**config.mk**
```make
export PLATFORM = ihp-sg13g2
export DESIGN_NAME = gpo_transmitter_flat
export DESIGN_NICKNAME = d
export VERILOG_FILES = /design/src/rtl/gpo_transmitter_if.sv /design/src/rtl/gpo_transmitter.sv /design/src/flat_wrapper.sv
export SDC_FILE = /design/constraint.sdc
export NUM_CORES = 1
export LEC_CHECK = 0
export ABC_AREA = 1
export BUFFER_PORTS_ARGS = -buffer_cell sg13g2_buf_1
export CORE_UTILIZATION = 35
export DETAILED_ROUTE_END_ITERATION = 8
export SLEW_MARGIN = 10
export SYNTH_ARGS = -nofsm -noshare
export SYNTH_HDL_FRONTEND = slang
export SYNTH_SLANG_ARGS = --single-unit
export TNS_END_PERCENT = 50
```
**constraint.sdc**
```tcl
create_clock -name clk -period 1.25 [get_ports clk]
set_input_delay 0.25 -clock clk [delete_from_list [all_inputs] [get_ports clk]]
set_output_delay 0.25 -clock clk [all_outputs]
set_load 0.02 [all_outputs]
```
**src/rtl/gpo_transmitter_if.sv**
```systemverilog
// Word hand-off channel into the GPO/ACK link transmitter.
// The producer drives data/valid and the transmitter answers with ready.
interface gpo_transmitter_if #(
    parameter int DATA_W = 23
);
    logic [DATA_W-1:0] tx_data;
    logic              tx_valid;
    logic              tx_ready;

    modport master (
        output tx_data,
        output tx_valid,
        input  tx_ready
    );

    modport slave (
        input  tx_data,
        input  tx_valid,
        output tx_ready
    );
endinterface

```
**src/rtl/gpo_transmitter.sv**
```systemverilog
// Transmitting end of the 23-bit GPO/ACK parallel link: words queue in a small FIFO,
// then each one is framed on GPO as setup time, a registered ACK strobe, and hold time.
module gpo_transmitter #(
    parameter int FIFO_DEPTH    = 4,
    parameter int SETUP_CYCLES  = 2,
    parameter int STROBE_CYCLES = 2,
    parameter int HOLD_CYCLES   = 2
) (
    input  logic             clk,
    input  logic             reset,
    gpo_transmitter_if.slave tx,
    output logic [22:0]      GPO,
    output logic             ACK,
    output logic             busy,
    output logic [15:0]      frame_count
);
    localparam int DATA_W = 23;
    localparam int AW     = (FIFO_DEPTH > 1) ? $clog2(FIFO_DEPTH) : 1;
    localparam int MAX_A  = (SETUP_CYCLES > STROBE_CYCLES) ? SETUP_CYCLES : STROBE_CYCLES;
    localparam int MAX_P  = (MAX_A > HOLD_CYCLES) ? MAX_A : HOLD_CYCLES;
    localparam int CNT_W  = (MAX_P > 1) ? $clog2(MAX_P) : 1;

    localparam logic [CNT_W-1:0] SETUP_LD  = CNT_W'(SETUP_CYCLES - 1);
    localparam logic [CNT_W-1:0] STROBE_LD = CNT_W'(STROBE_CYCLES - 1);
    localparam logic [CNT_W-1:0] HOLD_LD   = CNT_W'(HOLD_CYCLES - 1);
    localparam logic [AW:0]      DEPTH_CNT = (AW + 1)'(FIFO_DEPTH);

    typedef enum logic [1:0] {
        IDLE   = 2'd0,
        SETUP  = 2'd1,
        STROBE = 2'd2,
        HOLD   = 2'd3
    } state_t;

    state_t             state;
    state_t             state_nxt;
    logic [CNT_W-1:0]   cnt;
    logic [CNT_W-1:0]   cnt_nxt;
    logic               cnt_zero;
    logic               ack_nxt;
    logic               frame_done;

    logic [DATA_W-1:0]  mem [FIFO_DEPTH];
    logic [AW-1:0]      wr_ptr;
    logic [AW-1:0]      rd_ptr;
    logic [AW:0]        count;
    logic               full;
    logic               empty;
    logic               push;
    logic               pop;

    // Ready comes from registered occupancy only, so a pop never re-opens a full FIFO early.
    assign full        = (count == DEPTH_CNT);
    assign empty       = (count == '0);
    assign tx.tx_ready = !full;
    assign push        = tx.tx_valid && !full;
    assign cnt_zero    = (cnt == '0);
    assign busy        = (state != IDLE) || !empty;

    always_ff @(posedge clk or posedge reset) begin
        if (reset) begin
            state <= IDLE;
        end else begin
            state <= state_nxt;
        end
    end

    always_comb begin
        state_nxt = state;
        case (state)
            IDLE:    if (!empty)  state_nxt = SETUP;
            SETUP:   if (cnt_zero) state_nxt = STROBE;
            STROBE:  if (cnt_zero) state_nxt = HOLD;
            HOLD:    if (cnt_zero) state_nxt = IDLE;
            default: state_nxt = IDLE;
        endcase
    end

    // One shared down-counter times every phase; each transition reloads it for the next phase.
    always_comb begin
        pop        = 1'b0;
        frame_done = 1'b0;
        ack_nxt    = ACK;
        cnt_nxt    = cnt;
        case (state)
            IDLE: begin
                ack_nxt = 1'b0;
                if (!empty) begin
                    pop     = 1'b1;
                    cnt_nxt = SETUP_LD;
                end
            end
            SETUP: begin
                if (cnt_zero) begin
                    ack_nxt = 1'b1;
                    cnt_nxt = STROBE_LD;
                end else begin
                    cnt_nxt = cnt - CNT_W'(1);
                end
            end
            STROBE: begin
                if (cnt_zero) begin
                    ack_nxt = 1'b0;
                    cnt_nxt = HOLD_LD;
                end else begin
                    cnt_nxt = cnt - CNT_W'(1);
                end
            end
            HOLD: begin
                if (cnt_zero) begin
                    frame_done = 1'b1;
                end else begin
                    cnt_nxt = cnt - CNT_W'(1);
                end
            end
            default: begin
                ack_nxt = 1'b0;
            end
        endcase
    end

    always_ff @(posedge clk) begin
        if (push) begin
            mem[wr_ptr] <= tx.tx_data;
        end
    end

    always_ff @(posedge clk or posedge reset) begin
        if (reset) begin
            cnt         <= '0;
            ACK         <= 1'b0;
            GPO         <= '0;
            frame_count <= '0;
            wr_ptr      <= '0;
            rd_ptr      <= '0;
            count       <= '0;
        end else begin
            cnt <= cnt_nxt;
            ACK <= ack_nxt;
            // GPO only moves when a word leaves the FIFO, which keeps it stable across setup/strobe/hold.
            if (pop) begin
                GPO    <= mem[rd_ptr];
                rd_ptr <= rd_ptr + AW'(1);
            end
            if (push) begin
                wr_ptr <= wr_ptr + AW'(1);
            end
            if (push && !pop) begin
                count <= count + (AW + 1)'(1);
            end else if (pop && !push) begin
                count <= count - (AW + 1)'(1);
            end
            if (frame_done) begin
                frame_count <= frame_count + 16'd1;
            end
        end
    end
endmodule

```
**src/flat_wrapper.sv**
```systemverilog
// flat-port wrapper written by rule: the top's interface ports become plain ports
module gpo_transmitter_flat 
#(
    parameter int FIFO_DEPTH    = 4,
    parameter int SETUP_CYCLES  = 2,
    parameter int STROBE_CYCLES = 2,
    parameter int HOLD_CYCLES   = 2
)
  (clk, reset, GPO, ACK, busy, frame_count, tx_tx_data, tx_tx_valid, tx_tx_ready);
  gpo_transmitter_if tx_i ();
  input  logic clk;
  input  logic reset;
  output logic [22:0] GPO;
  output logic ACK;
  output logic busy;
  output logic [15:0] frame_count;
  input wire logic [$bits(tx_i.tx_data)-1:0] tx_tx_data;
  input wire logic [$bits(tx_i.tx_valid)-1:0] tx_tx_valid;
  output wire logic [$bits(tx_i.tx_ready)-1:0] tx_tx_ready;
  assign tx_i.tx_data = tx_tx_data;
  assign tx_i.tx_valid = tx_tx_valid;
  assign tx_tx_ready = tx_i.tx_ready;
  gpo_transmitter #(.FIFO_DEPTH(FIFO_DEPTH), .SETUP_CYCLES(SETUP_CYCLES), .STROBE_CYCLES(STROBE_CYCLES), .HOLD_CYCLES(HOLD_CYCLES)) u_core (.clk(clk), .reset(reset), .tx(tx_i), .GPO(GPO), .ACK(ACK), .busy(busy), .frame_count(frame_count));
endmodule
```
==> reports/metrics.csv, run 1 <==
metric;value;unit
synth_area_per_cell;17.83;sq um
hpwl;14.75;mm
fin_total_pwr;0.01954;W
clock_path_buffers;3;
core-area;0.03232;sq mm
period_needed;1.190;ns
min_path_cells;3;
setup_viol;0;
cts_tree;built;
slew_headroom;89.09;%
htreeDepth;5;
wire_per_inst;21.60;um
powerDensity;1345;mW/mm^2
p_leak;1201;nW
yosysMostFrequentCell;o21ai_1;
drv_fanout;1;
drc;0;
die_w;217.2;um
area_growth;24.97;%
crit_chain;nor2_2 > nand2_2 > nor2_2 > inv_1 > buf_8;
synthTopCellsByArea;dfrbpq_1 (60%), o21ai_1 (13%), nand2_1 (6.8%);
synth-seq-cells;142;
dr.pass1.iters;4;
ant_nets;0;
nets;930;
boundaryPins;68;
worstRegToRegCells;9;
crit_path_frequent_cell;nor2_2;
drive_above_1_share;11.24;%
cp_slowest_cell;dfrbpq_2;
ys.flop_type;dfrbpq_1;
hp-class;in2reg;
drt-total-wl;19.79;mm
syn_inst;652;
io_buffer_count;67;
rsz0062_at_grt;true;
yosysTopAreaCell;dfrbpq_1;
arrival;0.94;ns
criticalPathCategory;reg2out;
cts_root_buf;buf_8;
synthTopCellsByCount;o21ai_1 (165), dfrbpq_1 (142), nand2_1 (109);
gp_congestion;0.4850;
antenna_found_initial;0;
synth_cell_types;24;
critPathMaxFanout;4;
grt_overflow;0;
yosysTopAreaCellShare;59.84;%
tapCellCount;0;
ir_worst_vdd;0.04453;V
start_util;35.97;%
drv_cap;0;
dieHeight;217.2;um
antenna_cells;0;
cp_slowest_stage_delay;0.19;ns
hold_viol;0;
grt_pass1_wl;31.13;mm
gr-usage-all-layers;5.662;%
outcome;finished, violations left;
first_iter_violations;192;
required;1.00;ns
end_kind;output pin;
cts_num_sinks;142;
clk_latency;0.37;ns
numCtsBuffers;49;
tns;0;ns
syn_area;0.01162;sq mm
period_share;95.22;%
tightestPinTransition;0.2736;ns
max_freq;840.1;MHz
path_clk_slew;0.02;ns
cts_hold_buf;0;
worst_setup_path_start_kind;register;
violations;max-fanout violations;
fin_skew;0.006005;ns
grt_max_degree;17;
drt-vias-per-instance;5.265;
vias;4823;
std_cell_rows;47;
grt_pass1_vias;4880;
yosys_warnings;1;
drv_slew;0;
ys_seq_area_share;59.84;%
die_area;0.04720;sq mm
## cells by family (layout without fill, tap and decap cells)
logic type / count (synthesis) / after routing / share of synthesized area [%]
compound gates: 198 / 198 / 15.47
simple gates: 168 / 168 / 11.13
flops: 142 / 142 / 59.84
buf+inv: 105 / 278 / 8.038
mux: 23 / 23 / 3.590
xor+xnor: 15 / 15 / 1.873
other cells: 1 / 92 / 0.06243
## metrics by stage
step	std cells	worst slack (ns)	cell area [sq um]	utilization [%]	hold WS (ns)
global route	916	-0.02844	14530	44.95	0.1038
detailed placement	847	0.05937	12850	39.76	0.2758
finish	916	0.05970	14530	44.95	0.1124
CTS	913	0.003078	14460	44.74	0.08350
global placement	847	0.1091	12850	39.76	0.2719
floorplan	743	0.2093	12290	-	0.2601
## final timing paths
check | slack, ns | to | startpoint
max | 0.06 | busy | u_core.count[0]$_DFFE_PP0P_
min | 0.11 | u_core.mem[2][21]$_DFFE_PP_ | tx_tx_data[21]
max reg2reg | 0.12 | u_core.mem[0][17]$_DFFE_PP_ | u_core.count[0]$_DFFE_PP0P_
min reg2reg | 0.28 | u_core.rd_ptr[1]$_DFFE_PP0P_ | u_core.rd_ptr[1]$_DFFE_PP0P_
max in group asynchronous | 0.77 | u_core.GPO[16]$_DFFE_PP0P_ | reset
min in group asynchronous | 0.13 | u_core.frame_count[7]$_DFFE_PP0P_ | reset
## layer usage
layer / global-route usage (%) / wire length (um)
Metal2: 13.11 / 10370
Metal4: 0 / 149
Metal3: 9.851 / 9263
Metal5: 0 / 0
## critical path, delay by kind of cell (launching register included)
family | cells | cell delay (ns)
simple gates | 3 | 0.24
flops | 1 | 0.19
buf+inv | 2 | 0.14
## cell usage in the layout, fill, tap and decap left out, drive strengths merged, types with 2 or more instances in the layout
cell    Yosys  final
mux2       23     23
nand2     113    113
a21oi      32     32
o21ai     165    165
xnor2       9      9
nor3        2      2
nand3       8      8
xor2        6      6
nor2b       5      5
nor2       37     37
buf        37    196
tiehi       1     92
dfrbpq    142    142
inv        68     82
## report_power, final
part,internal (W),switching [W],total (W)
Combinational,0.00187,0.00262,0.00449
Sequential,0.00893,0.000678,0.00961
Clock,0.00382,0.00162,0.00544
Total,0.0146,0.00491,0.0195
## final cells by class
cell class / count / area (sq um)
Sequential cell: 142 / 6962
Multi-Input combinational cell: 404 / 3741
Tie cell: 92 / 667.7
Clock buffer: 49 / 1504
Inverter: 68 / 373.8
Timing Repair Buffer: 147 / 1203
Clock inverter: 14 / 76.20
Fill cell: 1929 / 17790
## repair_timing
action                     CTS  global route
setup endpoints to repair    1            46
pin swaps                    2             3
setup buffers                3             3
resized for setup            3            16
## sequential cells by signal, indices dropped and copies added, names as in the netlist
register,count
u_core.state,2
u_core.cnt,1
u_core.rd_ptr,2
u_core.count,3
u_core.ACK,1
u_core.frame_count,16
u_core.wr_ptr,2
u_core.mem,92
u_core.GPO,23
Power figures use the tool's default switching activity.
==> inputs of run 2 (changes only) <==
--- a/config.mk
+++ b/config.mk
@@ -9,8 +9,8 @@
 export BUFFER_PORTS_ARGS = -buffer_cell sg13g2_buf_1
 export CORE_UTILIZATION = 35
 export DETAILED_ROUTE_END_ITERATION = 8
+export RECOVER_POWER = 50
 export SLEW_MARGIN = 10
 export SYNTH_ARGS = -nofsm -noshare
 export SYNTH_HDL_FRONTEND = slang
 export SYNTH_SLANG_ARGS = --single-unit
-export TNS_END_PERCENT = 50
==> run 2 against run 1 <==
  * The run still ends with max-fanout violations unresolved
  * Clock power barely moved
  * Wire length barely moved
  * Clock skew barely moved
  * Flip-flop and latch count did not move
  * Die area did not move
  * Fmax barely moved
  * Via count rose by 0.21%
  * Power barely moved
  * Largest cell class unchanged
==> reports/metrics.csv, run 2 (synthesis results as in run 1) <==
metric;value;unit;change
worst_setup_path_start_kind;register;;unchanged
final.setup.worst_slack;0.05918;ns;was 0.05970 ns
critPathMaxFanout;4;;unchanged
hp-class;in2reg;;unchanged
drive_above_1_share;10.81;%;was 11.24%
period_needed;1.191;ns;was 1.190 ns
cts_root_buf;buf_8;;unchanged
nets;930;;unchanged
swShare;25.15;%;about the same
start_util;35.97;%;unchanged
drv_fanout;1;;unchanged
grt_overflow;0;;unchanged
top_regs;u_core.mem (92), u_core.GPO (23), u_core.frame_count (16);;unchanged
p_leak;1201;nW;unchanged
crit_start;u_core.count[0]$_DFFE_PP0P_;;unchanged
drv_cap;0;;unchanged
io_buffer_count;67;;unchanged
tightestPinTransition;0.2730;ns;was 0.2736 ns
r2r-start;u_core.count[0]$_DFFE_PP0P_;;unchanged
ant_nets;0;;unchanged
tapCellCount;0;;unchanged
rsz0062_at_grt;true;;unchanged
std_cell_rows;47;;unchanged
largest-register;u_core.mem;;unchanged
drv_slew;0;;unchanged
max_freq;839.8;MHz;was 840.1 MHz
crit_path_end;busy;;unchanged
numCtsBuffers;49;;unchanged
required;1.00;ns;about the same
hpwl;14.75;mm;unchanged
final_common_cell;o21ai_1;;unchanged
drc;0;;unchanged
arrival;0.94;ns;about the same
final_cell_area;0.01451;sq mm;was 0.01453 sq mm
worstRegToRegCells;9;;unchanged
antenna_found_initial;0;;unchanged
setup_viol;0;;unchanged
post-place-ws;0.05937;ns;unchanged
p_int;0.01462;W;about the same
antenna_cells;0;;unchanged
outcome;finished, violations left;;unchanged
area_growth;24.79;%;was 24.97%
violations;max-fanout violations;;unchanged
cts_tree;built;;unchanged
hold_viol;0;;unchanged
dr.pass1.iters;4;;unchanged
placed_area;0.01285;sq mm;unchanged
htreeDepth;5;;unchanged
die_w;217.2;um;unchanged
criticalPathCategory;reg2out;;unchanged
grt_max_degree;17;;unchanged
r2r-end;u_core.mem[0][17]$_DFFE_PP_;;unchanged
first_iter_violations;223;;was 192
gp_congestion;0.4850;;unchanged
largest_reg_flops;92;;unchanged
r2r_setup_slack;0.12;ns;about the same
cts_num_sinks;142;;unchanged
clock_path_buffers;3;;unchanged
ir_worst_vdd;0.03335;V;was 0.04453 V
core-area;0.03232;sq mm;unchanged
boundaryPins;68;;unchanged
gr-usage-all-layers;5.662;%;unchanged
end_kind;output pin;;unchanged
cts_hold_buf;0;;unchanged
clk_latency;0.37;ns;about the same
die_area;0.04720;sq mm;unchanged
vias;4833;;was 4,823
p_sw;0.004913;W;about the same
p_seq_share;49.2;%;about the same
powerDensity;1347;mW/mm^2;was 1345 mW/mm^2
fin_skew;0.005932;ns;was 0.006005 ns
wire_per_inst;21.61;um;was 21.60 um
period_share;95.27;%;was 95.22%
layout_common_cells;o21ai_1 (165), dfrbpq_1 (139), buf_1 (114);;was o21ai_1 (165), dfrbpq_1 (139), buf_1 (111)
slew_headroom;89.11;%;was 89.09%
grt_pass1_wl;31.13;mm;unchanged
drt-total-wl;19.79;mm;about the same
grt_pass1_vias;4880;;unchanged
dieHeight;217.2;um;unchanged
pwr-share-clk;27.9;%;was 27.8%
drt-vias-per-instance;5.276;;was 5.265
p_comb_share;23.0;%;about the same
path_clk_slew;0.02;ns;about the same
run 2: cell types whose count changed in the layout (fill, tap and decap cells not counted):
| cell | previous run | this run |
|---|---|---|
| buf_1 | 111 | 114 |
| buf_2 | 28 | 26 |
| buf_8 | 36 | 35 |
| inv_1 | 80 | 81 |
| inv_2 | 2 | 1 |
run 2: worst min-delay path by stage:
stage	slack, ns	start	cells past startpoint	endpoint
after CTS	0.08	tx_tx_data[19]	3	u_core.mem[3][19]$_DFFE_PP_
after detailed placement	0.28	u_core.rd_ptr[1]$_DFFE_PP0P_	1	u_core.rd_ptr[1]$_DFFE_PP0P_
after floorplan	0.26	u_core.rd_ptr[1]$_DFFE_PP0P_	1	u_core.rd_ptr[1]$_DFFE_PP0P_
after global routing	0.10	tx_tx_data[21]	3	u_core.mem[3][21]$_DFFE_PP_
final	0.11	tx_tx_data[21]	3	u_core.mem[2][21]$_DFFE_PP_
after global placement	0.27	u_core.wr_ptr[0]$_DFFE_PP0P_	1	u_core.wr_ptr[0]$_DFFE_PP0P_
run 2: routing by layer:
metal	vias to the layer above	track usage, %	wire length (um)
Metal5	-	0	0
Metal4	0	0	204
Metal3	52	9.851	9249
Metal2	2095	13.11	10340
Metal1	2686	-	-
run 2: final cells by class:
type                            instances  area (sq um)
Fill cell                            1934         17810
Sequential cell                       142          6962
Multi-Input combinational cell        404          3741
Clock buffer                           49          1504
Timing Repair Buffer                  147          1183
Tie cell                               92         667.7
Inverter                               68         372.0
Clock inverter                         14         76.20
run 2: power groups by stage:
stage | combinational, W | clock (W) | sequential, W
global route | 0.00507 | 0.00573 | 0.00977
finish | 0.00449 | 0.00544 | 0.00961
global placement | 0.00432 | 0 | 0.00964
floorplan | 0.00315 | 0 | 0.00970
CTS | 0.00447 | 0.00551 | 0.00962
detailed placement | 0.00441 | 0 | 0.00966
run 2: through the flow:
| stage | power, W | instances | utilization [%] | hold WS (ns) | setup TNS (ns) |
|---|---|---|---|---|---|
| 2_1_floorplan | 0.01285 | 743 | - | 0.2601 | 0 |
| 3_3_place_gp | 0.01396 | 847 | 39.76 | 0.2719 | 0 |
| 3_5_place_dp | 0.01406 | 847 | 39.76 | 0.2758 | 0 |
| 4_1_cts | 0.01960 | 913 | 44.74 | 0.08350 | 0 |
| 5_1_grt | 0.02057 | 916 | 44.88 | 0.1038 | -0.1350 |
| 6_report | 0.01953 | 916 | 44.88 | 0.1124 | 0 |
run 2: worst max-delay path, stage by stage, from the launching register on:
cell	delay, ns
dfrbpq_2	0.19
nor2_2	0.10
nand2_2	0.06
nor2_2	0.08
inv_1	0.06
buf_8	0.08
run 2: repair_timing:
action	4_1_cts	5_1_grt
resized for setup	3	16
setup endpoints to repair	1	46
setup buffers	3	3
pin swaps	2	3
endpoints found under the hold margin	0	0
